This run uses the ASAP7 PDK with modified .lib files. The gates' delay, capacitance and power values were changed, so the results differ from those of the original ASAP7. The other PDK files (.lef, .gds, wire RC) are unchanged.

[src/rtl/osc_ccc_startup_seq.sv]
// -----------------------------------------------------------------------------
// osc_ccc_startup_seq
//
// Power-up sequencer for a fabric CCC/PLL that is fed by the on-chip
// oscillators. It runs from the 50 MHz RC oscillator clock and steps
// through these phases:
//   1. Hold the PLL in powerdown while the oscillator settles.
//   2. Wait for lock, bounded by a timeout.
//   3. Require lock to stay up for a qualification window.
//   4. Release the fabric reset.
// If lock is lost, or never arrives, the sequencer retries from powerdown.
// After MAX_RETRIES retries it parks in FAIL.
//
// Ports
//   CLK              in   sequencer clock (RC oscillator fabric clock)
//   RESET            in   synchronous, active-high reset
//   ENABLE           in   1 = run the sequence, 0 = return to IDLE
//   PLL_LOCK         in   CCC lock, asynchronous to CLK
//   PLL_POWERDOWN_N  out  0 = CCC/PLL held in powerdown
//   FAB_RESET_N      out  active-low fabric reset
//   READY            out  clocks valid, fabric released
//   FAIL             out  retries exhausted
//   STATE            out  current state encoding (3 bits)
//   RETRY_CNT        out  retries consumed since IDLE (4 bits)
//   LOCK_LOSS_CNT    out  saturating count of RUN lock losses (8 bits);
//                         present only when OSC_LOCK_LOSS_CNT_EN is defined
//
// Optional feature macro: OSC_LOCK_LOSS_CNT_EN
// -----------------------------------------------------------------------------
module osc_ccc_startup_seq #(
   parameter int STARTUP_CYCLES = 5000,
   parameter int LOCK_TIMEOUT   = 50000,
   parameter int STABLE_CYCLES  = 256,
   parameter int MAX_RETRIES    = 3,
   parameter int CNT_W          = 17
) (
   input  logic       CLK,
   input  logic       RESET,
   input  logic       ENABLE,
   input  logic       PLL_LOCK,
   output logic       PLL_POWERDOWN_N,
   output logic       FAB_RESET_N,
   output logic       READY,
   output logic       FAIL,
   output logic [2:0] STATE,
`ifdef OSC_LOCK_LOSS_CNT_EN
   output logic [3:0] RETRY_CNT,
   output logic [7:0] LOCK_LOSS_CNT
`else
   output logic [3:0] RETRY_CNT
`endif
);

   typedef enum logic [2:0] {
      S_IDLE      = 3'd0,
      S_PWRUP     = 3'd1,
      S_WAIT_LOCK = 3'd2,
      S_STABLE    = 3'd3,
      S_RUN       = 3'd4,
      S_RETRY     = 3'd5,
      S_FAIL      = 3'd6
   } state_t;

   // Each phase loads N-1 on entry and leaves when the count reaches 0.
   // That gives exactly N cycles in the phase.
   localparam logic [CNT_W-1:0] STARTUP_LOAD = CNT_W'(STARTUP_CYCLES - 1);
   localparam logic [CNT_W-1:0] TIMEOUT_LOAD = CNT_W'(LOCK_TIMEOUT - 1);
   localparam logic [CNT_W-1:0] STABLE_LOAD  = CNT_W'(STABLE_CYCLES - 1);
   localparam logic [3:0]       RETRY_MAX    = 4'(MAX_RETRIES);

   state_t           state, state_nxt;
   logic [CNT_W-1:0] cnt, cnt_nxt;
   logic [3:0]       retry_nxt;
   logic             lock_meta, lock_s;

   assign STATE = state;

   // Two-flop synchronizer for the asynchronous PLL lock.
   // NOTE: the reset is synchronous, so it is sampled inside the clocked block
   // and does not appear in the sensitivity list.
   always_ff @(posedge CLK) begin
      if (RESET) begin
         lock_meta <= 1'b0;
         lock_s    <= 1'b0;
      end else begin
         // NOTE: non-blocking assignments let every flop sample the old value,
         // so the two stages shift instead of collapsing into one.
         lock_meta <= PLL_LOCK;
         lock_s    <= lock_meta;
      end
   end

   always_comb begin
      // NOTE: default everything first so that no path through the case
      // infers a latch.
      state_nxt = state;
      cnt_nxt   = cnt;
      retry_nxt = RETRY_CNT;
      if (!ENABLE) begin
         // ENABLE=0 overrides every other transition.
         state_nxt = S_IDLE;
         cnt_nxt   = '0;
         retry_nxt = '0;
      end else begin
         case (state)
            S_IDLE: begin
               retry_nxt = '0;
               state_nxt = S_PWRUP;
               cnt_nxt   = STARTUP_LOAD;
            end
            S_PWRUP: begin
               if (cnt == '0) begin
                  state_nxt = S_WAIT_LOCK;
                  cnt_nxt   = TIMEOUT_LOAD;
               end else begin
                  cnt_nxt = cnt - CNT_W'(1);
               end
            end
            S_WAIT_LOCK: begin
               // Lock is tested before the timeout, so lock wins on the last cycle.
               if (lock_s) begin
                  state_nxt = S_STABLE;
                  cnt_nxt   = STABLE_LOAD;
               end else if (cnt == '0) begin
                  state_nxt = S_RETRY;
                  cnt_nxt   = '0;
               end else begin
                  cnt_nxt = cnt - CNT_W'(1);
               end
            end
            S_STABLE: begin
               if (!lock_s) begin
                  state_nxt = S_RETRY;
                  cnt_nxt   = '0;
               end else if (cnt == '0) begin
                  state_nxt = S_RUN;
                  cnt_nxt   = '0;
               end else begin
                  cnt_nxt = cnt - CNT_W'(1);
               end
            end
            S_RUN: begin
               if (!lock_s) begin
                  state_nxt = S_RETRY;
                  cnt_nxt   = '0;
               end
            end
            S_RETRY: begin
               if (RETRY_CNT == RETRY_MAX) begin
                  state_nxt = S_FAIL;
                  cnt_nxt   = '0;
               end else begin
                  retry_nxt = RETRY_CNT + 4'd1;
                  state_nxt = S_PWRUP;
                  cnt_nxt   = STARTUP_LOAD;
               end
            end
            S_FAIL: begin
               state_nxt = S_FAIL;
            end
            default: begin
               // Encoding 7 is unreachable; recover to a clean IDLE.
               state_nxt = S_IDLE;
               cnt_nxt   = '0;
               retry_nxt = '0;
            end
         endcase
      end
   end

   // The outputs are decoded from the next state and registered here, so
   // they change on the same edge as STATE and never glitch.
   always_ff @(posedge CLK) begin
      if (RESET) begin
         state           <= S_IDLE;
         cnt             <= '0;
         RETRY_CNT       <= '0;
         PLL_POWERDOWN_N <= 1'b0;
         FAB_RESET_N     <= 1'b0;
         READY           <= 1'b0;
         FAIL            <= 1'b0;
      end else begin
         state           <= state_nxt;
         cnt             <= cnt_nxt;
         RETRY_CNT       <= retry_nxt;
         PLL_POWERDOWN_N <= (state_nxt == S_WAIT_LOCK) || (state_nxt == S_STABLE) ||
                            (state_nxt == S_RUN);
         FAB_RESET_N     <= (state_nxt == S_RUN);
         READY           <= (state_nxt == S_RUN);
         FAIL            <= (state_nxt == S_FAIL);
      end
   end

`ifdef OSC_LOCK_LOSS_CNT_EN
   // Lock losses while running. Only RESET clears this count; ENABLE=0 does not,
   // so the history survives re-enables.
   always_ff @(posedge CLK) begin
      if (RESET) begin
         LOCK_LOSS_CNT <= '0;
      end else if ((state == S_RUN) && (state_nxt == S_RETRY) && (LOCK_LOSS_CNT != 8'hFF)) begin
         LOCK_LOSS_CNT <= LOCK_LOSS_CNT + 8'd1;
      end
   end
`endif

endmodule

[config.mk]
export PLATFORM = asap7
export DESIGN_NAME = osc_ccc_startup_seq
export DESIGN_NICKNAME = d
export VERILOG_FILES = /design/src/rtl/osc_ccc_startup_seq.sv
export SDC_FILE = /design/constraint.sdc
export NUM_CORES = 1
export LEC_CHECK = 0
export BC_NLDM_LIB_FILES = /design/modified/asap7sc7p5t_AO_RVT_FF_nldm_211120.lib /design/modified/asap7sc7p5t_INVBUF_RVT_FF_nldm_220122.lib /design/modified/asap7sc7p5t_OA_RVT_FF_nldm_211120.lib /design/modified/asap7sc7p5t_SIMPLE_RVT_FF_nldm_211120.lib /design/modified/asap7sc7p5t_SEQ_RVT_FF_nldm_220123.lib
export BUFFER_PORTS_ARGS = -buffer_cell BUFx2_ASAP7_75t_R
export CORE_MARGIN = 2
export CORE_UTILIZATION = 25
export CORNER = BC
export CTS_CLUSTER_DIAMETER = 20
export DETAILED_ROUTE_END_ITERATION = 12
export PLACE_DENSITY = 0.5
export SYNTH_ARGS = -nofsm -noshare
export SYNTH_HDL_FRONTEND = slang
export SYNTH_SLANG_ARGS = --single-unit
[constraint.sdc]
# times in ps, capacitances in fF
create_clock -name CLK -period 260 [get_ports CLK]
set_input_delay 26 -clock CLK [delete_from_list [all_inputs] [get_ports CLK]]
set_output_delay 26 -clock CLK [all_outputs]
set_load 10 [all_outputs]
[asap7_excerpts/config.mk]
# Some lines of asap7/config.mk
# A value set with ?= is a default, which the design's own settings replace.
export DONT_USE_CELLS          = *x1p*_ASAP7* *xp*_ASAP7*
export DONT_USE_CELLS          += SDF* ICG*
export MIN_ROUTING_LAYER       ?= M2
export MIN_CLK_ROUTING_LAYER   ?= M4
export MAX_ROUTING_LAYER       ?= M7
[asap7_excerpts/tech.lef]
# Some lines of asap7/lef/asap7_tech_1x_201209.lef
LAYER M2
  TYPE ROUTING ;
  DIRECTION HORIZONTAL ;
  WIDTH 0.018 ;
  PITCH 0.045 0.036 ;
END M2
LAYER M3
  TYPE ROUTING ;
  DIRECTION VERTICAL ;
  PITCH 0.036 ;
  WIDTH 0.018 ;
END M3
LAYER M4
  TYPE ROUTING ;
  DIRECTION HORIZONTAL ;
  PITCH 0.048 ;
  WIDTH 0.024 ;
END M4
LAYER M5
  TYPE ROUTING ;
  DIRECTION VERTICAL ;
  PITCH 0.048 ;
  WIDTH 0.024 ;
END M5
LAYER M6
  TYPE ROUTING ;
  DIRECTION HORIZONTAL ;
  PITCH 0.064 ;
  WIDTH 0.032 ;
END M6
LAYER M7
  TYPE ROUTING ;
  DIRECTION VERTICAL ;
  PITCH 0.064 ;
  WIDTH 0.032 ;
  TYPE ROUTING ;
  DIRECTION VERTICAL ;
END M7
# Some lines of asap7/lef/asap7sc7p5t_28_R_1x_220121a.lef
SITE asap7sc7p5t
  CLASS CORE ;
  SIZE 0.054 BY 0.270 ;
END asap7sc7p5t
[asap7_excerpts/setRC.tcl]
# Some lines of asap7/setRC.tcl
# kohm/um and fF/um, for estimates until the routed wires are extracted.
set_layer_rc -layer M2 -resistance 4.62311E-02 -capacitance 1.84542E-01
set_layer_rc -layer M3 -resistance 3.63251E-02 -capacitance 1.53955E-01
set_layer_rc -layer M4 -resistance 2.03083E-02 -capacitance 1.89434E-01
set_layer_rc -layer M5 -resistance 1.93005E-02 -capacitance 1.71593E-01
set_layer_rc -layer M6 -resistance 1.18619E-02 -capacitance 1.76146E-01
set_layer_rc -layer M7 -resistance 1.25311E-02 -capacitance 1.47030E-01
set_wire_rc -signal -resistance 3.23151E-02 -capacitance 1.73323E-01
set_wire_rc -clock -resistance 5.13971E-02 -capacitance 1.44549E-01
[asap7_excerpts/modified/cells.lib]
/* Modified .lib (not the original ASAP7 values) */
/* Excerpt of the modified library that the flow read. It holds, for a selection of cell families,
   the type with the most instances after synthesis (run 1). It also covers part of the worst setup
   path after layout (run 1). Some of that path's arcs have their delay table, with only the index
   points near the path's slews and loads. Of an arc's conditions, only those that set its delay on
   the path are kept. The other tables are samples, cut to their first index points. Units and
   nominal conditions, the same in each file, are given once. Other cells, attributes and tables are
   omitted. */
/* /design/modified/asap7sc7p5t_AO_RVT_FF_nldm_211120.lib (modified) */
library (asap7sc7p5t_AO_RVT_FF_nldm_211120) {
  delay_model : table_lookup;
  capacitive_load_unit (1,ff);
  leakage_power_unit : "1pW";
  time_unit : "1ps";
  voltage_unit : "1V";
  input_threshold_pct_fall : 50;
  input_threshold_pct_rise : 50;
  nom_voltage : 0.77;
  output_threshold_pct_fall : 50;
  output_threshold_pct_rise : 50;
  slew_lower_threshold_pct_fall : 10;
  slew_lower_threshold_pct_rise : 10;
  slew_upper_threshold_pct_fall : 90;
  slew_upper_threshold_pct_rise : 90;
  lu_table_template (delay_template_7x7_x1) {
    variable_1 : input_net_transition;
    variable_2 : total_output_net_capacitance;
  }
  cell (AO211x2_ASAP7_75t_R) {
    area : 0.23328;
    pin (Y) {
      direction : output;
      function : "(A1 * A2) + (B) + (C)";
      timing () {
        related_pin : "C";
        timing_sense : positive_unate;
        timing_type : combinational;
        when : "(A1 * !A2 * !B)";
        cell_rise (delay_template_7x7_x1) {
          index_1 ("5, 10, 20");
          index_2 ("2.88, 5.76");
          values ( \
            "17.9101, 22.1262", \
            "19.2719, 23.4657", \
            "22.1402, 26.3369" \
          );
        }
      }
    }
    pin (A1) {
      direction : input;
      capacitance : 0.859174;
    }
    pin (A2) {
      direction : input;
      capacitance : 0.814148;
    }
    pin (B) {
      direction : input;
      capacitance : 0.777254;
    }
    pin (C) {
      direction : input;
      capacitance : 0.811896;
    }
  }
  cell (AO21x1_ASAP7_75t_R) {
    area : 0.08748;
    leakage_power () {
      value : 39.3672;
    }
    pin (Y) {
      direction : output;
      function : "(A1 * A2) + (B)";
    }
    pin (A1) {
      direction : input;
      capacitance : 0.533207;
    }
    pin (A2) {
      direction : input;
      capacitance : 0.545389;
    }
    pin (B) {
      direction : input;
      capacitance : 0.545638;
    }
  }
}
/* /design/modified/asap7sc7p5t_INVBUF_RVT_FF_nldm_220122.lib (modified) */
library (asap7sc7p5t_INVBUF_RVT_FF_nldm_211120) {
  lu_table_template (delay_template_7x7_x1) {
    variable_1 : input_net_transition;
    variable_2 : total_output_net_capacitance;
  }
  cell (BUFx2_ASAP7_75t_R) {
    area : 0.0729;
    leakage_power () {
      value : 61.7548;
    }
    pin (Y) {
      direction : output;
      function : "A";
      timing () {
        related_pin : "A";
        timing_sense : positive_unate;
        timing_type : combinational;
        cell_rise (delay_template_7x7_x1) {
          index_1 ("5, 10, 20");
          index_2 ("1.44, 2.88, 5.76");
          values ( \
            "12.5763, 14.8429, 18.862", \
            "14.0875, 16.3483, 20.3698", \
            "16.7655, 19.0122, 23.0235" \
          );
        }
      }
    }
    pin (A) {
      direction : input;
      capacitance : 0.68091;
    }
  }
  cell (INVx1_ASAP7_75t_R) {
    area : 0.04374;
    leakage_power () {
      value : 25.1145;
    }
    pin (Y) {
      direction : output;
      function : "!A";
      timing () {
        related_pin : "A";
        timing_sense : negative_unate;
        timing_type : combinational;
        cell_rise (delay_template_7x7_x1) {
          index_1 ("5, 10");
          index_2 ("0.72, 1.44");
          values ( \
            "7.10432, 9.80565", \
            "9.12604, 12.1059" \
          );
        }
      }
    }
    pin (A) {
      direction : input;
      capacitance : 0.806785;
    }
  }
}
/* /design/modified/asap7sc7p5t_OA_RVT_FF_nldm_211120.lib (modified) */
library (asap7sc7p5t_OA_RVT_FF_nldm_211120) {
  lu_table_template (delay_template_7x7_x1) {
    variable_1 : input_net_transition;
    variable_2 : total_output_net_capacitance;
  }
  power_lut_template (power_template_7x7_x1) {
    variable_1 : input_transition_time;
    variable_2 : total_output_net_capacitance;
  }
  cell (OA21x2_ASAP7_75t_R) {
    area : 0.10206;
    leakage_power () {
      value : 113.657;
    }
    pin (Y) {
      direction : output;
      function : "(A1 * B) + (A2 * B)";
      timing () {
        related_pin : "A2";
        timing_sense : positive_unate;
        timing_type : combinational;
        cell_rise (delay_template_7x7_x1) {
          index_1 ("10, 20");
          index_2 ("1.44, 2.88");
          values ( \
            "14.4356, 16.6445", \
            "16.8074, 19.0105" \
          );
        }
      }
      internal_power () {
        related_pin : "B";
        when : "(!A1 * A2)";
        rise_power (power_template_7x7_x1) {
          index_1 ("5, 10, 20");
          index_2 ("1.44, 2.88");
          values ( \
            "0.119394, 0.124919", \
            "0.11615, 0.121308", \
            "0.113534, 0.117226" \
          );
        }
      }
    }
    pin (A1) {
      direction : input;
      capacitance : 0.69256;
    }
    pin (A2) {
      direction : input;
      capacitance : 0.726309;
    }
    pin (B) {
      direction : input;
      capacitance : 0.71268;
    }
  }
}
/* /design/modified/asap7sc7p5t_SIMPLE_RVT_FF_nldm_211120.lib (modified) */
library (asap7sc7p5t_SIMPLE_RVT_FF_nldm_250407) {
  lu_table_template (delay_template_7x7) {
    variable_1 : input_net_transition;
    variable_2 : total_output_net_capacitance;
  }
  power_lut_template (power_template_7x7) {
    variable_1 : input_transition_time;
    variable_2 : total_output_net_capacitance;
  }
  cell (AND2x2_ASAP7_75t_R) {
    area : 0.08748;
    cell_leakage_power : 56.6615;
    leakage_power () {
      value : 56.6615;
    }
    pin (Y) {
      direction : output;
      function : "(A * B)";
      internal_power () {
        related_pin : "B";
        rise_power (power_template_7x7) {
          index_1 ("5, 10, 20");
          index_2 ("1.44, 2.88");
          values ( \
            "0.485078, 0.501277", \
            "0.477743, 0.491902", \
            "0.468513, 0.47727" \
          );
        }
      }
    }
    pin (A) {
      direction : input;
      capacitance : 0.672977;
    }
    pin (B) {
      direction : input;
      capacitance : 0.686643;
    }
  }
  cell (AND3x4_ASAP7_75t_R) {
    area : 0.20412;
    pin (Y) {
      direction : output;
      function : "(A * B * C)";
      timing () {
        related_pin : "B";
        timing_sense : positive_unate;
        timing_type : combinational;
        cell_rise (delay_template_7x7) {
          index_1 ("20, 40");
          index_2 ("5.76, 11.52");
          values ( \
            "25.9207, 30.7214", \
            "29.165, 34.0526" \
          );
        }
      }
    }
    pin (A) {
      direction : input;
      capacitance : 1.29146;
    }
    pin (B) {
      direction : input;
      capacitance : 1.23844;
    }
    pin (C) {
      direction : input;
      capacitance : 1.28067;
    }
  }
  cell (AND4x2_ASAP7_75t_R) {
    area : 0.11664;
    pin (Y) {
      direction : output;
      function : "(A * B * C * D)";
      timing () {
        related_pin : "A";
        timing_sense : positive_unate;
        timing_type : combinational;
        cell_rise (delay_template_7x7) {
          index_1 ("20, 40, 80, 160");
          index_2 ("5.76, 11.52");
          values ( \
            "35.513, 44.3007", \
            "40.3479, 49.1535", \
            "47.0119, 55.9759", \
            "56.7571, 65.638" \
          );
        }
      }
    }
    pin (A) {
      direction : input;
      capacitance : 0.781649;
    }
    pin (B) {
      direction : input;
      capacitance : 0.730234;
    }
    pin (C) {
      direction : input;
      capacitance : 0.727527;
    }
    pin (D) {
      direction : input;
      capacitance : 0.748627;
    }
  }
  cell (AND5x2_ASAP7_75t_R) {
    area : 0.2916;
    pin (Y) {
      direction : output;
      function : "(A * B * C * D * E)";
      timing () {
        related_pin : "D";
        timing_sense : positive_unate;
        timing_type : combinational;
        cell_rise (delay_template_7x7) {
          index_1 ("10, 20");
          index_2 ("5.76, 11.52, 23.04");
          values ( \
            "35.9861, 44.8758, 60.7354", \
            "37.5457, 46.4382, 62.2996" \
          );
        }
      }
    }
    pin (A) {
      direction : input;
      capacitance : 1.29309;
    }
    pin (B) {
      direction : input;
      capacitance : 1.23593;
    }
    pin (C) {
      direction : input;
      capacitance : 1.27376;
    }
    pin (D) {
      direction : input;
      capacitance : 1.23414;
    }
    pin (E) {
      direction : input;
      capacitance : 1.22019;
    }
  }
  cell (NAND2x1_ASAP7_75t_R) {
    area : 0.08748;
    cell_leakage_power : 54.7671;
    leakage_power () {
      value : 54.7671;
    }
    pin (Y) {
      direction : output;
      function : "(!A) + (!B)";
      timing () {
        related_pin : "A";
        timing_sense : negative_unate;
        timing_type : combinational;
        cell_rise (delay_template_7x7) {
          index_1 ("5, 10");
          index_2 ("0.72, 1.44, 2.88");
          values ( \
            "11.3998, 14.3431, 20.0645", \
            "13.8092, 16.7701, 22.5304" \
          );
        }
      }
    }
    pin (A) {
      direction : input;
      capacitance : 1.23004;
    }
    pin (B) {
      direction : input;
      capacitance : 1.23183;
    }
  }
  cell (NOR2x1_ASAP7_75t_R) {
    area : 0.08748;
    cell_leakage_power : 46.3316;
    leakage_power () {
      value : 46.3316;
    }
    pin (Y) {
      direction : output;
      function : "(!A * !B)";
      timing () {
        related_pin : "A";
        timing_sense : negative_unate;
        timing_type : combinational;
        cell_rise (delay_template_7x7) {
          index_1 ("5, 10, 20");
          index_2 ("0.72, 1.44");
          values ( \
            "5.69748, 7.28375", \
            "6.72087, 8.35777", \
            "8.03932, 9.99096" \
          );
        }
      }
    }
    pin (A) {
      direction : input;
      capacitance : 0.947813;
    }
    pin (B) {
      direction : input;
      capacitance : 0.960645;
    }
  }
  cell (OR2x2_ASAP7_75t_R) {
    area : 0.08748;
    cell_leakage_power : 71.5553;
    leakage_power () {
      value : 71.5553;
    }
    pin (Y) {
      direction : output;
      function : "(A) + (B)";
      timing () {
        related_pin : "A";
        timing_sense : positive_unate;
        timing_type : combinational;
        cell_rise (delay_template_7x7) {
          index_1 ("5, 10");
          index_2 ("1.44, 2.88, 5.76");
          values ( \
            "12.5697, 14.6423, 18.2962", \
            "13.9431, 16.0104, 19.671" \
          );
        }
      }
    }
    pin (A) {
      direction : input;
      capacitance : 0.562637;
    }
    pin (B) {
      direction : input;
      capacitance : 0.560601;
    }
  }
  cell (XNOR2x2_ASAP7_75t_R) {
    area : 0.16038;
    cell_leakage_power : 108.055;
    leakage_power () {
      value : 108.055;
    }
    pin (Y) {
      direction : output;
      function : "(A * B) + (!A * !B)";
      timing () {
        related_pin : "A";
        timing_sense : non_unate;
        timing_type : combinational;
        cell_rise (delay_template_7x7) {
          index_1 ("5, 10");
          index_2 ("1.44, 2.88");
          values ( \
            "26.1265, 28.9834", \
            "27.5823, 30.446" \
          );
        }
      }
    }
    pin (A) {
      direction : input;
      capacitance : 0.995661;
    }
    pin (B) {
      direction : input;
      capacitance : 0.933193;
    }
  }
}
/* /design/modified/asap7sc7p5t_SEQ_RVT_FF_nldm_220123.lib (modified) */
library (asap7sc7p5t_SEQ_RVT_FF_nldm_220123) {
  lu_table_template (delay_template_7x7) {
    variable_1 : input_net_transition;
    variable_2 : total_output_net_capacitance;
  }
  power_lut_template (passive_power_template_7x1) {
    variable_1 : input_transition_time;
  }
  cell (DFFHQNx1_ASAP7_75t_R) {
    area : 0.2916;
    leakage_power () {
      value : 158.233;
    }
    pin (QN) {
      direction : output;
      function : "IQN";
      timing () {
        related_pin : "CLK";
        timing_sense : non_unate;
        timing_type : rising_edge;
        cell_rise (delay_template_7x7) {
          index_1 ("10, 20, 40, 80");
          index_2 ("5.76, 11.52");
          values ( \
            "49.4846, 64.3381", \
            "51.8836, 66.7236", \
            "55.3329, 70.1727", \
            "59.8212, 74.6516" \
          );
        }
      }
    }
    pin (CLK) {
      direction : input;
      capacitance : 0.52201;
      internal_power () {
        when : "(!D * !QN)";
        fall_power (passive_power_template_7x1) {
          index_1 ("5, 10");
          values ( \
            "0.540154, 0.535794" \
          );
        }
      }
    }
    pin (D) {
      direction : input;
      capacitance : 0.62135;
    }
    ff (IQN,IQNN) {
      clocked_on : "CLK";
      next_state : "!D";
    }
  }
}
(results with the modified .lib)
# Use of the excerpt's cells after synthesis (run 1)
synth_cell_usage:
  columns: ["cell_type", "count", "total_area_um2"]
  rows:
  - ["DFFHQNx1", 29, 8.456]
  - ["AND2x2", 18, 1.575]
  - ["INVx1", 18, 0.787]
  - ["OA21x2", 15, 1.531]
  - ["AO21x1", 15, 1.312]
  - ["NAND2x1", 14, 1.225]
  - ["NOR2x1", 12, 1.050]
  - ["BUFx2", 6, 0.437]
  - ["XNOR2x2", 5, 0.802]
  - ["OR2x2", 4, 0.350]
  - ["AND4x2", 2, 0.233]
  - ["AND5x2", 1, 0.292]
  - ["AO211x2", 1, 0.233]
  - ["AND3x4", 1, 0.204]
  - ["types not in the excerpt (21)", 66, 7.523]
  - ["total", 207, 26.011]

# Cell delays on the worst setup path of the routed design (run 1)
# Loads are pin plus wire capacitance. Wire resistance can move a delay away from a plain table lookup.
layout_path_start:
  path_kind: "register to register"
  launch_clock_arrival_ps: 37.7
layout_path_arcs:
  columns: ["cell_type", "pins", "edges", "wire_delay_in_ps", "in_slew_ps", "fanout", "load_cap_fF", "cell_delay_ps", "t_out_ps"]
  rows:
  - ["DFFHQNx1", "CLK->QN", "rise->rise", 0.0, 21.6, 7, 6.01, 52.6, 90.3]
  - ["AND4x2", "A->Y", "rise->rise", 0.4, 41.4, 7, 8.76, 44.7, 135.5]
  - ["AND3x4", "B->Y", "rise->rise", 1.0, 35.2, 7, 6.99, 29.2, 165.7]
  - ["AND5x2", "D->Y", "rise->rise", 0.5, 17.4, 2, 1.47, 30.5, 196.7]
  - ["AO211x2", "C->Y", "rise->rise", 0.1, 12.2, 4, 2.99, 20.0, 216.8]
  - ["OA21x2", "A2->Y", "rise->rise", 0.3, 13.9, 1, 0.68, 14.2, 231.3]
  - ["OA211x2", "A2->Y", "rise->rise", 0.0, 6.3, 1, 0.72, 15.5, 246.8]
layout_capture:
  arrival_ps: 246.8
  required_ps: 292.4
  setup_slack_ps: 45.5

(results with the modified .lib)
==> metrics.txt, run 1 <==
# TYPE chip_impl_metric gauge
chip_impl_metric{name="globalRouteOverflowTotal",unit=""} 0
chip_impl_metric{name="syn_area_per_cell",unit="sq um"} 0.126
chip_impl_metric{name="power_density",unit="nW/um^2"} 11100
chip_impl_info{name="synth-main-ff-cell",value="DFFHQNx1"} 1
chip_impl_metric{name="io-pin-count",unit=""} 15
chip_impl_metric{name="area_share_of_fa_ha_maj_cells_after_synthesis",unit="%"} 0
chip_impl_metric{name="finalHoldWorstSlack",unit="ps"} 3.67
chip_impl_metric{name="drv_cap",unit=""} 0
chip_impl_metric{name="cts_made_buffers",unit=""} 5
chip_impl_metric{name="p_leak",unit="nW"} 15.7
chip_impl_metric{name="total_power",unit="mW"} 0.333
chip_impl_metric{name="finalHoldViolations",unit=""} 0
chip_impl_metric{name="syn-cell-area",unit="sq um"} 26.0
chip_impl_metric{name="setup_ws",unit="ps"} 45.5
chip_impl_metric{name="synth_simple_gate_area_share",unit="%"} 30.8
chip_impl_metric{name="synthXorXnorAreaFrac",unit="%"} 4.43
chip_impl_metric{name="final_layout_size_suffix_gt1_share",unit="%"} 42.3
chip_impl_metric{name="grt.total_usage",unit="%"} 3.19
chip_impl_info{name="top_signal_layer_used",value="M5"} 1
chip_impl_metric{name="m2_length",unit="um"} 225
chip_impl_metric{name="initial_utilization",unit="%"} 25.8
chip_impl_metric{name="synth_seq_area_share",unit="%"} 32.5
chip_impl_metric{name="drt_first_iter_violations",unit=""} 88
chip_impl_metric{name="multiInputGateArea",unit="sq um"} 16.0
chip_impl_metric{name="timing.fmax",unit="MHz"} 4660
chip_impl_metric{name="finalCoreUtilization",unit="%"} 29.7
chip_impl_metric{name="critPathArrivalTime",unit="ps"} 247
chip_impl_metric{name="required",unit="ps"} 292
chip_impl_metric{name="htree_num_levels",unit=""} 2
chip_impl_metric{name="grt_first_pass_wirelength",unit="um"} 822
chip_impl_metric{name="core-area",unit="sq um"} 101
chip_impl_metric{name="gpl.final_weighted_congestion",unit=""} 0.537
chip_impl_metric{name="synth_seq_cells",unit=""} 29
chip_impl_info{name="root_buffer",value="BUFx2"} 1
chip_impl_info{name="hold_path.class",value="in2reg"} 1
chip_impl_metric{name="drt-vias-per-instance",unit=""} 6.08
chip_impl_metric{name="synthArstFlopShare",unit="%"} 0
chip_impl_metric{name="drcViolationCount",unit=""} 0
chip_impl_metric{name="chipWidth",unit="um"} 14.2
chip_impl_metric{name="cts.path.max_buffers",unit=""} 2
chip_impl_metric{name="setup-tns-final",unit="ps"} 0
chip_impl_info{name="critical_path.startpoint_type",value="register"} 1
chip_impl_metric{name="vias_after_detailed_routing",unit=""} 1831
chip_impl_metric{name="drt_pre_antenna_iters",unit=""} 2
chip_impl_metric{name="totalWireLength",unit="um"} 510
chip_impl_metric{name="reg2reg_slack",unit="ps"} 46
chip_impl_metric{name="final_net_count",unit=""} 230
chip_impl_metric{name="clk_pin_slew",unit="ps"} 22
chip_impl_metric{name="die_area",unit="sq um"} 202
chip_impl_info{name="status",value="completed"} 1
chip_impl_metric{name="dr_wl_m3",unit="um"} 249
chip_impl_metric{name="area_fraction_in_compound_gates_after_synthesis",unit="%"} 26.3
chip_impl_metric{name="path_max_fanout",unit=""} 7
chip_impl_metric{name="total_of_warnings_raised_by_yosys",unit=""} 1
chip_impl_metric{name="antenna_cells_inserted",unit=""} 0
chip_impl_metric{name="clock_sinks",unit=""} 29
chip_impl_metric{name="die_height",unit="um"} 14.2
chip_impl_metric{name="rows",unit=""} 37
chip_impl_metric{name="ir_drop",unit="uV"} 2400
chip_impl_metric{name="max-slew-margin-rel",unit="%"} 78.3
chip_impl_metric{name="final_critical_path_share_of_the_clock_period",unit="%"} 82.5
chip_impl_metric{name="mappedNetlistNets",unit=""} 211
chip_impl_metric{name="skew",unit="ps"} 2.90
chip_impl_metric{name="hpwlAfterDp",unit="um"} 387
chip_impl_metric{name="grt_start_max_net_pins",unit=""} 18
chip_impl_info{name="timing.setup.critical_path_class",value="reg2reg"} 1
chip_impl_metric{name="timing_worst_slew_pin_value",unit="ps"} 69.3
chip_impl_metric{name="wl_per_cell",unit="um"} 1.69
chip_impl_metric{name="cts_post_setup_buffers_inserted",unit=""} 0
chip_impl_info{name="rsz0062_at_grt",value="false"} 1
chip_impl_metric{name="fill_cells",unit=""} 493
chip_impl_metric{name="final_setup_violating_endpoints",unit=""} 0
chip_impl_info{name="tritoncts",value="built"} 1
chip_impl_metric{name="clk_latency",unit="ps"} 38
chip_impl_metric{name="report.final.slew_viol_count",unit=""} 0
chip_impl_metric{name="final_antenna_net_count",unit=""} 0
chip_impl_metric{name="min_period",unit="ps"} 214
chip_impl_metric{name="placement.setup.worst_slack",unit="ps"} 42.6
chip_impl_metric{name="synth.distinct_cells",unit=""} 35
chip_impl_metric{name="buffer_ports.inserted",unit=""} 14
chip_impl_metric{name="grt_pass1_vias",unit=""} 1708
chip_impl_metric{name="final-seq-area",unit="sq um"} 8.46
chip_impl_info{name="main_combinational_cell_family_by_area_after_synthesis",value="simple AND/OR/NAND/NOR gates"} 1
chip_impl_metric{name="areaGrowthSynthToFinish",unit="%"} 15.1
chip_impl_metric{name="wl_m4",unit="um"} 25
chip_impl_info{name="element_type_at_the_critical_path_end",value="register"} 1
chip_impl_metric{name="cells_after_synthesis",unit=""} 207
[final timing paths]
kind              from  endpoint  cells past startpoint
max             cnt[0]    cnt[1]                      6
min              RESET    lock_s                      3
max reg2reg     cnt[0]    cnt[1]                      6
min reg2reg  lock_meta    lock_s                      1
[layer usage]
| metal | vias to the layer above | global-route usage, % |
|---|---|---|
| M1 | 768 | - |
| M2 | 999 | 7.09 |
| M3 | 51 | 6.32 |
| M4 | 13 | 1.17 |
| M5 | 0 | 0.894 |
| M6 | 0 | 0 |
| M7 | - | 0 |
[critical path, stage by stage, from the launching register on]
cell      delay (ps)
DFFHQNx1          53
AND4x2            45
AND3x4            29
AND5x2            31
AO211x2           20
OA21x2            14
OA211x2           15
[through the flow]
stage               instance area [sq um]  cells
floorplan                            26.0    207
global placement                     28.9    291
detailed placement                   28.9    291
CTS                                  29.9    301
global route                         29.9    301
finish                               29.9    301
[timing repair]
action,CTS,global route
hold buffers,2,0
hold endpoints to repair,2,0
gates resized for setup,0,0
[where the power goes]
| group | internal, mW | switching, mW | total (mW) | leakage, nW |
|---|---|---|---|---|
| sequential | 0.128 | 0.00928 | 0.138 | 4.98 |
| clock | 0.0492 | 0.0636 | 0.113 | 0.463 |
| combinational | 0.0328 | 0.0498 | 0.0826 | 10.3 |
[layout by cell type, fill, tap and decap left out, types with 4 or more instances in the layout]
| cell type | n |
|---|---|
| AND2x2 | 18 |
| OAI21x1 | 4 |
| NAND2x1 | 14 |
| DFFHQNx1 | 29 |
| OR2x2 | 4 |
| AO21x1 | 15 |
| BUFx2 | 21 |
| OA211x2 | 14 |
| INVx1 | 18 |
| OA21x2 | 15 |
| AND4x1 | 8 |
| AND3x1 | 13 |
| NOR2x1 | 12 |
| XNOR2x2 | 5 |
[cells in the mapped netlist (2+ instances only)]
cell type	number	area share, %
OR2x2	4	1.3
DFFHQNx1	29	33
AO21x1	15	5.0
INVx1	18	3.0
OA211x2	14	6.3
NOR2x1	12	4.0
OR4x1	3	1.2
AND2x2	18	6.1
AND4x2	2	0.90
AND4x1	8	3.1
AND3x1	13	4.4
XNOR2x2	5	3.1
AO32x1	3	1.3
OA21x2	15	5.9
INVx2	2	0.45
AOI21x1	2	0.90
BUFx2	6	1.7
AOI211x1	3	2.0
NAND2x1	14	4.7
OAI21x1	4	1.8
AND5x1	3	1.3
[cells by family after synthesis]
group,after synthesis
AO/OA/AOI/OAI,60
XOR/XNOR,7
buffers and inverters,28
AND/OR/NAND/NOR,83
flip-flops,29
[sequential cells by signal, summed over array words and instances, names as in the netlist]
name             cells
RETRY_CNT            4
lock_meta            1
FAIL                 1
lock_s               1
cnt                 17
READY                1
PLL_POWERDOWN_N      1
STATE                3
[layout make-up]
class	instances	area share (%)
well taps	74	7.21
inverters	21	3.36
repair buffers	19	4.77
flip-flops and latches	29	28.3
clock buffers	8	2.87
multi-input cells	150	53.5
Note: power is estimated with default switching activity, not from simulation.
==> inputs of run 2 (changes only) <==
--- a/config.mk
+++ b/config.mk
@@ -5,6 +5,7 @@
 export SDC_FILE = /design/constraint.sdc
 export NUM_CORES = 1
 export LEC_CHECK = 0
+export ABC_AREA = 1
 export BC_NLDM_LIB_FILES = /design/modified/asap7sc7p5t_AO_RVT_FF_nldm_211120.lib /design/modified/asap7sc7p5t_INVBUF_RVT_FF_nldm_220122.lib /design/modified/asap7sc7p5t_OA_RVT_FF_nldm_211120.lib /design/modified/asap7sc7p5t_SIMPLE_RVT_FF_nldm_211120.lib /design/modified/asap7sc7p5t_SEQ_RVT_FF_nldm_220123.lib
 export BUFFER_PORTS_ARGS = -buffer_cell BUFx2_ASAP7_75t_R
 export CORE_MARGIN = 2
==> constraint.sdc (replaced) <==
# times in ps, capacitances in fF
create_clock -name CLK -period 200 [get_ports CLK]
set_input_delay 20 -clock CLK [delete_from_list [all_inputs] [get_ports CLK]]
set_output_delay 20 -clock CLK [all_outputs]
set_load 10 [all_outputs]
(results with the modified .lib)
==> run 2 against run 1 <==
Compared with the run above:
- non-clock buffer count grew 31
- clock power up 5%
- synthesized cell count rose by 5.3%
- die area rose by 1.6%
- clock-buffer cell count shrank 1
- sequential power increased by 26%
- critical path depth is 2 higher
- combinational power grew 48%
- design area rose by 13%
- worst setup slack got worse by 41 ps
- cell count up 15%
- critical path type unchanged
==> metrics.txt, run 2 <==
# TYPE chip_impl_metric gauge
chip_impl_metric{name="syn-cell-area",unit="sq um"} 26.6
chip_impl_metric{name="finalHoldViolations",unit=""} 0
chip_impl_metric{name="final_critical_path_share_of_the_clock_period",unit="%"} 97.5
chip_impl_metric{name="synth_seq_cells",unit=""} 29
chip_impl_metric{name="grt_start_max_net_pins",unit=""} 13
chip_impl_info{name="timing.setup.critical_path_class",value="reg2reg"} 1
chip_impl_metric{name="htree_num_levels",unit=""} 2
chip_impl_metric{name="drv_cap",unit=""} 0
chip_impl_metric{name="reg2reg_slack",unit="ps"} 5
chip_impl_metric{name="timing.fmax",unit="MHz"} 5130
chip_impl_metric{name="synth_seq_area_share",unit="%"} 31.8
chip_impl_metric{name="cells_after_synthesis",unit=""} 218
chip_impl_info{name="cp-startpoint",value="cnt[0]"} 1
chip_impl_metric{name="grt.total_usage",unit="%"} 3.03
chip_impl_info{name="rsz0062_at_grt",value="true"} 1
chip_impl_metric{name="wl_m4",unit="um"} 28
chip_impl_info{name="layout_commonest_cell",value="BUFx3"} 1
chip_impl_metric{name="mappedNetlistNets",unit=""} 222
chip_impl_metric{name="drt-vias-per-instance",unit=""} 5.47
chip_impl_metric{name="grt_pass1_vias",unit=""} 1883
chip_impl_metric{name="vias_after_detailed_routing",unit=""} 1887
chip_impl_metric{name="total_power",unit="mW"} 0.415
chip_impl_metric{name="required",unit="ps"} 230
chip_impl_metric{name="rows",unit=""} 37
chip_impl_info{name="critical-path-slowest-cell",value="DFFHQNx1"} 1
chip_impl_metric{name="initial_utilization",unit="%"} 26.0
chip_impl_metric{name="clock_sinks",unit=""} 29
chip_impl_metric{name="synthArstFlopShare",unit="%"} 0
chip_impl_info{name="timing.rr.start",value="cnt[0]"} 1
chip_impl_metric{name="max_stage_delay",unit="ps"} 44
chip_impl_metric{name="power_density",unit="nW/um^2"} 12300
chip_impl_metric{name="placed_cells",unit=""} 332
chip_impl_info{name="grt_most_used_layer",value="M2"} 1
chip_impl_metric{name="dr_wl_m3",unit="um"} 235
chip_impl_metric{name="cts_made_buffers",unit=""} 5
chip_impl_metric{name="areaGrowthSynthToFinish",unit="%"} 26.9
chip_impl_info{name="synth.top_cells.by_count",value="DFFHQNx1 (29), NOR2x1 (27), AOI21x1 (24)"} 1
chip_impl_metric{name="grt_util_m3",unit="%"} 5.76
chip_impl_metric{name="gpl.final_weighted_congestion",unit=""} 0.519
chip_impl_metric{name="cts.path.max_buffers",unit=""} 2
chip_impl_metric{name="reg2reg_depth",unit=""} 8
chip_impl_info{name="root_buffer",value="BUFx2"} 1
chip_impl_metric{name="max-slew-margin-rel",unit="%"} 84.6
chip_impl_metric{name="min_period",unit="ps"} 195
chip_impl_metric{name="skew",unit="ps"} 2.50
chip_impl_metric{name="die_area",unit="sq um"} 205
chip_impl_metric{name="clk_pin_slew",unit="ps"} 20
chip_impl_metric{name="setup-tns-final",unit="ps"} 0
chip_impl_info{name="hold_path.class",value="in2reg"} 1
chip_impl_info{name="crit-reg2reg-capture",value="cnt[11]"} 1
chip_impl_metric{name="stdcell_area",unit="sq um"} 33.8
chip_impl_info{name="element_type_at_the_critical_path_end",value="register"} 1
chip_impl_metric{name="final_antenna_net_count",unit=""} 0
chip_impl_metric{name="die_height",unit="um"} 14.3
chip_impl_info{name="critical_path.startpoint_type",value="register"} 1
chip_impl_info{name="synth-main-ff-cell",value="DFFHQNx1"} 1
chip_impl_metric{name="ir_drop",unit="uV"} 2860
chip_impl_info{name="post_synth_main_area_contributors",value="DFFHQNx1 (32%), AOI21x1 (11%), NOR2x1 (8.9%)"} 1
chip_impl_metric{name="m2_length",unit="um"} 221
chip_impl_info{name="synth_most_common_cell",value="DFFHQNx1"} 1
chip_impl_metric{name="path_max_fanout",unit=""} 8
chip_impl_metric{name="total_of_warnings_raised_by_yosys",unit=""} 1
chip_impl_info{name="tritoncts",value="built"} 1
chip_impl_info{name="final_cell_mix",value="BUFx3 (32), DFFHQNx1 (26), NOR2x1 (25)"} 1
chip_impl_metric{name="hold_depth",unit=""} 4
chip_impl_metric{name="wl_per_cell",unit="um"} 1.43
chip_impl_metric{name="final_net_count",unit=""} 275
chip_impl_info{name="status",value="completed"} 1
chip_impl_metric{name="p_leak",unit="nW"} 18.4
chip_impl_metric{name="final_layout_size_suffix_gt1_share",unit="%"} 43.9
chip_impl_metric{name="totalWireLength",unit="um"} 492
chip_impl_metric{name="drt_pre_antenna_iters",unit=""} 3
chip_impl_metric{name="drt_first_iter_violations",unit=""} 11
chip_impl_metric{name="critPathArrivalTime",unit="ps"} 225
chip_impl_metric{name="grt_first_pass_wirelength",unit="um"} 832
chip_impl_metric{name="finalNonFillerCells",unit=""} 345
chip_impl_metric{name="globalRouteOverflowTotal",unit=""} 0
chip_impl_metric{name="syn_area_per_cell",unit="sq um"} 0.122
chip_impl_info{name="synth_top_area_cell",value="DFFHQNx1"} 1
chip_impl_metric{name="chipWidth",unit="um"} 14.3
chip_impl_metric{name="synth.distinct_cells",unit=""} 28
chip_impl_info{name="largest-register",value="cnt"} 1
chip_impl_metric{name="placed_cell_area",unit="sq um"} 32.5
chip_impl_info{name="crit_path_cells",value="NAND2x2, NOR2x2, NAND2x2, NOR3x2, NOR2x2, BUFx3, OA21x2, AND2x2"} 1
chip_impl_metric{name="drcViolationCount",unit=""} 0
chip_impl_metric{name="core-area",unit="sq um"} 102
chip_impl_metric{name="synth_top_area_share",unit="%"} 31.8
chip_impl_info{name="hold_path_startpoint",value="PLL_LOCK"} 1
chip_impl_metric{name="clk_latency",unit="ps"} 37
chip_impl_metric{name="report.final.slew_viol_count",unit=""} 0
chip_impl_metric{name="buffer_ports.inserted",unit=""} 14
chip_impl_metric{name="final_setup_violating_endpoints",unit=""} 0
chip_impl_metric{name="grtUsagem2",unit="%"} 6.86
chip_impl_metric{name="antenna_cells_inserted",unit=""} 0
chip_impl_metric{name="io-pin-count",unit=""} 15
chip_impl_metric{name="largest_register_ff_count",unit=""} 17
chip_impl_metric{name="hpwlAfterDp",unit="um"} 399
chip_impl_metric{name="globalRoutem4Util",unit="%"} 1.42
chip_impl_metric{name="timing_worst_slew_pin_value",unit="ps"} 49.2
chip_impl_info{name="holdPathEnd",value="lock_meta"} 1
-- run 2: cell type report --
| type | count | area [sq um] |
|---|---|---|
| Sequential cell | 29 | 8.50 |
| Tap cell | 74 | 2.16 |
| Clock buffer | 7 | 0.612 |
| Fill cell | 501 | 68.7 |
| Timing Repair Buffer | 50 | 4.18 |
| Inverter | 30 | 1.62 |
| Multi-Input combinational cell | 155 | 16.7 |
-- run 2: cells by family after synthesis --
| family | after synthesis | synth area share (%) |
|---|---|---|
| compound gates | 75 | 30.4 |
| xor+xnor | 6 | 3.62 |
| buf+inv | 34 | 6.63 |
| flops | 29 | 31.8 |
| simple gates | 74 | 27.6 |
-- run 2: layer usage --
metal,share of wire (%),up-vias
M6,0,0
M7,0,-
M5,1.2,0
M3,48,40
M1,-,817
M2,45,1018
M4,5.7,12
-- run 2: repair_timing --
item | CTS | global route
setup buffers | 0 | 3
setup endpoints to repair | 0 | 8
gates resized for setup | 0 | 4
hold endpoints to repair | 2 | 0
hold buffers | 3 | 0
-- run 2: worst max-delay path by stage --
| stage | end | slack [ps] |
|---|---|---|
| floorplan | cnt[8] | -3 |
| global placement | cnt[8] | 3 |
| detailed placement | cnt[8] | 0.6 |
| CTS | cnt[8] | 0.3 |
| global route | cnt[8] | -0.8 |
| finish | cnt[11] | 5 |
-- run 2: worst max-delay path: cells and delay by family (launching register included) --
kind,cells,cell delay (ps)
and+or+nand+nor,6,111
DFF,1,44
AOI/OAI and AO/OA,1,16
buffers and inverters,1,15
-- run 2: per-stage QoR --
stage	setup WS [ps]	hold slack (ps)	util (%)
final	4.94	4.77	32.9
after CTS	0.306	3.46	32.5
after global placement	2.79	29.0	31.7
after floorplan	-3.48	15.1	-
after global routing	-0.783	2.81	32.9
after detailed placement	0.636	29.7	31.7
-- run 2: power by group --
group	switching [mW]	total (mW)	leakage, nW	internal [mW]
Combinational	0.0799	0.122	13.0	0.0426
Clock	0.0775	0.119	0.293	0.0418
Sequential	0.00707	0.174	5.12	0.167
Total	0.164	0.415	18.4	0.251
==> inputs of run 3 (changes only) <==
--- a/config.mk
+++ b/config.mk
@@ -13,7 +13,8 @@
 export CORNER = BC
 export CTS_CLUSTER_DIAMETER = 20
 export DETAILED_ROUTE_END_ITERATION = 12
-export PLACE_DENSITY = 0.5
+export PLACE_DENSITY_LB_ADDON = 0.1
+export SLEW_MARGIN = 20
 export SYNTH_ARGS = -nofsm -noshare
 export SYNTH_HDL_FRONTEND = slang
 export SYNTH_SLANG_ARGS = --single-unit
(results with the modified .lib)
==> run 3 against run 2 <==
Compared with the run above:
- largest cell class unchanged
- critical endpoint unchanged
- critical path depth is 1 lower
- highest routed layer unchanged
- clock skew is 2.0 ps higher
- design area grew 2.4%
- first-iteration DRC count is 9.1% lower
- worst setup slack better by 0.22 ps
- critical path type unchanged
==> metrics.txt, run 3 (synthesis results as in run 2) <==
# TYPE chip_impl_metric gauge
chip_impl_metric{name="cts_made_buffers",unit=""} 5
chip_impl_info{name="critical_path.startpoint_type",value="register"} 1
chip_impl_metric{name="drt-vias-per-instance",unit=""} 5.41
chip_impl_metric{name="drv_cap",unit=""} 0
chip_impl_info{name="root_buffer",value="BUFx2"} 1
chip_impl_metric{name="final_layout_size_suffix_gt1_share",unit="%"} 45.4
chip_impl_metric{name="drt_pre_antenna_iters",unit=""} 3
chip_impl_metric{name="min_period",unit="ps"} 195
chip_impl_info{name="critPathTopFamily",value="simple AND/OR/NAND/NOR gates"} 1
chip_impl_metric{name="crit_buf_inv",unit=""} 0
chip_impl_metric{name="placed_cell_area",unit="sq um"} 32.7
chip_impl_metric{name="final_net_count",unit=""} 283
chip_impl_info{name="timing.rr.start",value="cnt[3]"} 1
chip_impl_metric{name="core-area",unit="sq um"} 102
chip_impl_metric{name="final_critical_path_share_of_the_clock_period",unit="%"} 97.4
chip_impl_metric{name="stdcell_area",unit="sq um"} 34.6
chip_impl_metric{name="dr_wl_m3",unit="um"} 265
chip_impl_info{name="crit_path_cells",value="NAND2x1, NOR2x2, NAND2x2, OR2x2, NOR3x2, XNOR2x2, AND2x2"} 1
chip_impl_metric{name="skew",unit="ps"} 4.54
chip_impl_metric{name="finalHoldViolations",unit=""} 0
chip_impl_metric{name="fill_cells",unit=""} 512
chip_impl_info{name="endpoint",value="cnt[11]"} 1
chip_impl_metric{name="antenna_cells_inserted",unit=""} 0
chip_impl_metric{name="m2_length",unit="um"} 230
chip_impl_metric{name="reg2reg_depth",unit=""} 7
chip_impl_info{name="timing.setup.critical_path_class",value="reg2reg"} 1
chip_impl_metric{name="max_stage_delay",unit="ps"} 43
chip_impl_metric{name="hpwlAfterDp",unit="um"} 427
chip_impl_info{name="final_cell_mix",value="BUFx3 (39), DFFHQNx1 (26), NOR2x1 (25)"} 1
chip_impl_metric{name="grt_start_max_net_pins",unit=""} 13
chip_impl_metric{name="grt_pass1_vias",unit=""} 1920
chip_impl_metric{name="final-seq-area",unit="sq um"} 8.50
chip_impl_info{name="rsz0062_at_grt",value="true"} 1
chip_impl_metric{name="ir_drop",unit="uV"} 3240
chip_impl_metric{name="reg2reg_slack",unit="ps"} 5
chip_impl_info{name="status",value="completed"} 1
chip_impl_metric{name="finalNonFillerCells",unit=""} 354
chip_impl_metric{name="grt_first_pass_wirelength",unit="um"} 880
chip_impl_metric{name="clk_latency",unit="ps"} 38
chip_impl_metric{name="final_setup_violating_endpoints",unit=""} 0
chip_impl_metric{name="clock_sinks",unit=""} 29
chip_impl_metric{name="p_leak",unit="nW"} 19.1
chip_impl_metric{name="htree_num_levels",unit=""} 2
chip_impl_metric{name="areaGrowthSynthToFinish",unit="%"} 30.0
chip_impl_metric{name="power_density",unit="nW/um^2"} 12300
chip_impl_info{name="critical-path-slowest-cell",value="DFFHQNx1"} 1
chip_impl_info{name="hold_path.class",value="in2reg"} 1
chip_impl_info{name="tritoncts",value="built"} 1
chip_impl_metric{name="critPathArrivalTime",unit="ps"} 224
chip_impl_metric{name="drt_first_iter_violations",unit=""} 10
chip_impl_metric{name="final_antenna_net_count",unit=""} 0
chip_impl_info{name="crit-reg2reg-capture",value="cnt[11]"} 1
chip_impl_metric{name="drcViolationCount",unit=""} 0
chip_impl_metric{name="largest_register_ff_count",unit=""} 17
chip_impl_metric{name="total_power",unit="mW"} 0.426
chip_impl_metric{name="gpl.final_weighted_congestion",unit=""} 0.533
chip_impl_metric{name="placed_cells",unit=""} 335
chip_impl_info{name="largest-register",value="cnt"} 1
chip_impl_metric{name="path_max_fanout",unit=""} 5
chip_impl_metric{name="wl_m4",unit="um"} 21
chip_impl_metric{name="path_depth",unit=""} 7
chip_impl_metric{name="chipWidth",unit="um"} 14.3
chip_impl_metric{name="clk_pin_slew",unit="ps"} 24
chip_impl_metric{name="timing_worst_slew_pin_value",unit="ps"} 49.3
chip_impl_metric{name="totalWireLength",unit="um"} 526
chip_impl_metric{name="report.final.slew_viol_count",unit=""} 0
chip_impl_info{name="element_type_at_the_critical_path_end",value="register"} 1
chip_impl_metric{name="wl_per_cell",unit="um"} 1.49
chip_impl_metric{name="multiInputGateArea",unit="sq um"} 16.7
chip_impl_info{name="layout_commonest_cell",value="BUFx3"} 1
chip_impl_metric{name="max-slew-margin-rel",unit="%"} 84.6
chip_impl_metric{name="die_area",unit="sq um"} 205
chip_impl_metric{name="vias_after_detailed_routing",unit=""} 1914
chip_impl_metric{name="die_height",unit="um"} 14.3
chip_impl_metric{name="cts.path.max_buffers",unit=""} 2
chip_impl_metric{name="rows",unit=""} 37
chip_impl_metric{name="timing.fmax",unit="MHz"} 5130
chip_impl_metric{name="globalRouteOverflowTotal",unit=""} 0
chip_impl_metric{name="io-pin-count",unit=""} 15
chip_impl_metric{name="grt.total_usage",unit="%"} 3.23
chip_impl_metric{name="buffer_ports.inserted",unit=""} 14
chip_impl_metric{name="required",unit="ps"} 229
chip_impl_info{name="cp-startpoint",value="cnt[3]"} 1
chip_impl_metric{name="initial_utilization",unit="%"} 26.0
-- run 3: changes by cell type in the layout (fill, tap and decap cells not counted), sizes merged --
cell  before  now
BUF       57   66
-- run 3: repair_timing --
item	in CTS	in global routing
resized for setup	0	3
endpoints found under the setup margin	1	7
pin swaps	2	12
setup buffers	2	6
hold buffers	3	0
endpoints found under the hold margin	2	0
-- run 3: power breakdown --
group / total, mW / internal (mW) / switching (mW)
Clock: 0.127 / 0.0460 / 0.0809
Combinational: 0.126 / 0.0457 / 0.0802
Sequential: 0.174 / 0.167 / 0.00700
Total: 0.426 / 0.258 / 0.168
-- run 3: worst min-delay path by stage --
stage,to,from,depth (start not counted),slack (ps)
global placement,lock_s,lock_meta,1,29
detailed placement,lock_s,lock_meta,1,29
finish,lock_meta,PLL_LOCK,4,3
floorplan,lock_s,RESET,1,15
global route,lock_meta,PLL_LOCK,4,1
CTS,lock_meta,PLL_LOCK,4,2
-- run 3: area by class of cell --
type / count / area share [%]
clock buffers: 8 / 1.98
inverters: 30 / 4.64
multi-input cells: 155 / 48.3
flip-flops and latches: 29 / 24.6
well taps: 74 / 6.24
repair buffers: 58 / 14.3
-- run 3: layer usage --
layer  part of all wire, %  GRT usage (%)
M2                      44           7.21
M3                      50           6.49
M4                     4.0           1.19
M5                     1.5          0.716
M6                       0              0
M7                       0              0
-- run 3: worst reg2reg max path, stage by stage, from the launching register on --
cell      delay, ps
DFFHQNx1         43
NAND2x1          23
NOR2x2           14
NAND2x2          26
OR2x2            26
NOR3x2           12
XNOR2x2          30
AND2x2           14
-- run 3: stage by stage --
stage	worst slack [ps]	TNS, ps	hold slack (ps)	utilization, %
after detailed placement	-1.25	-1.25	29.3	31.9
after global placement	-2.48	-2.48	28.9	31.9
final	5.16	0	2.80	33.7
after CTS	0.412	0	1.70	33.1
after floorplan	-3.48	-3.48	15.1	-
after global routing	-3.68	-11.1	1.12	33.7
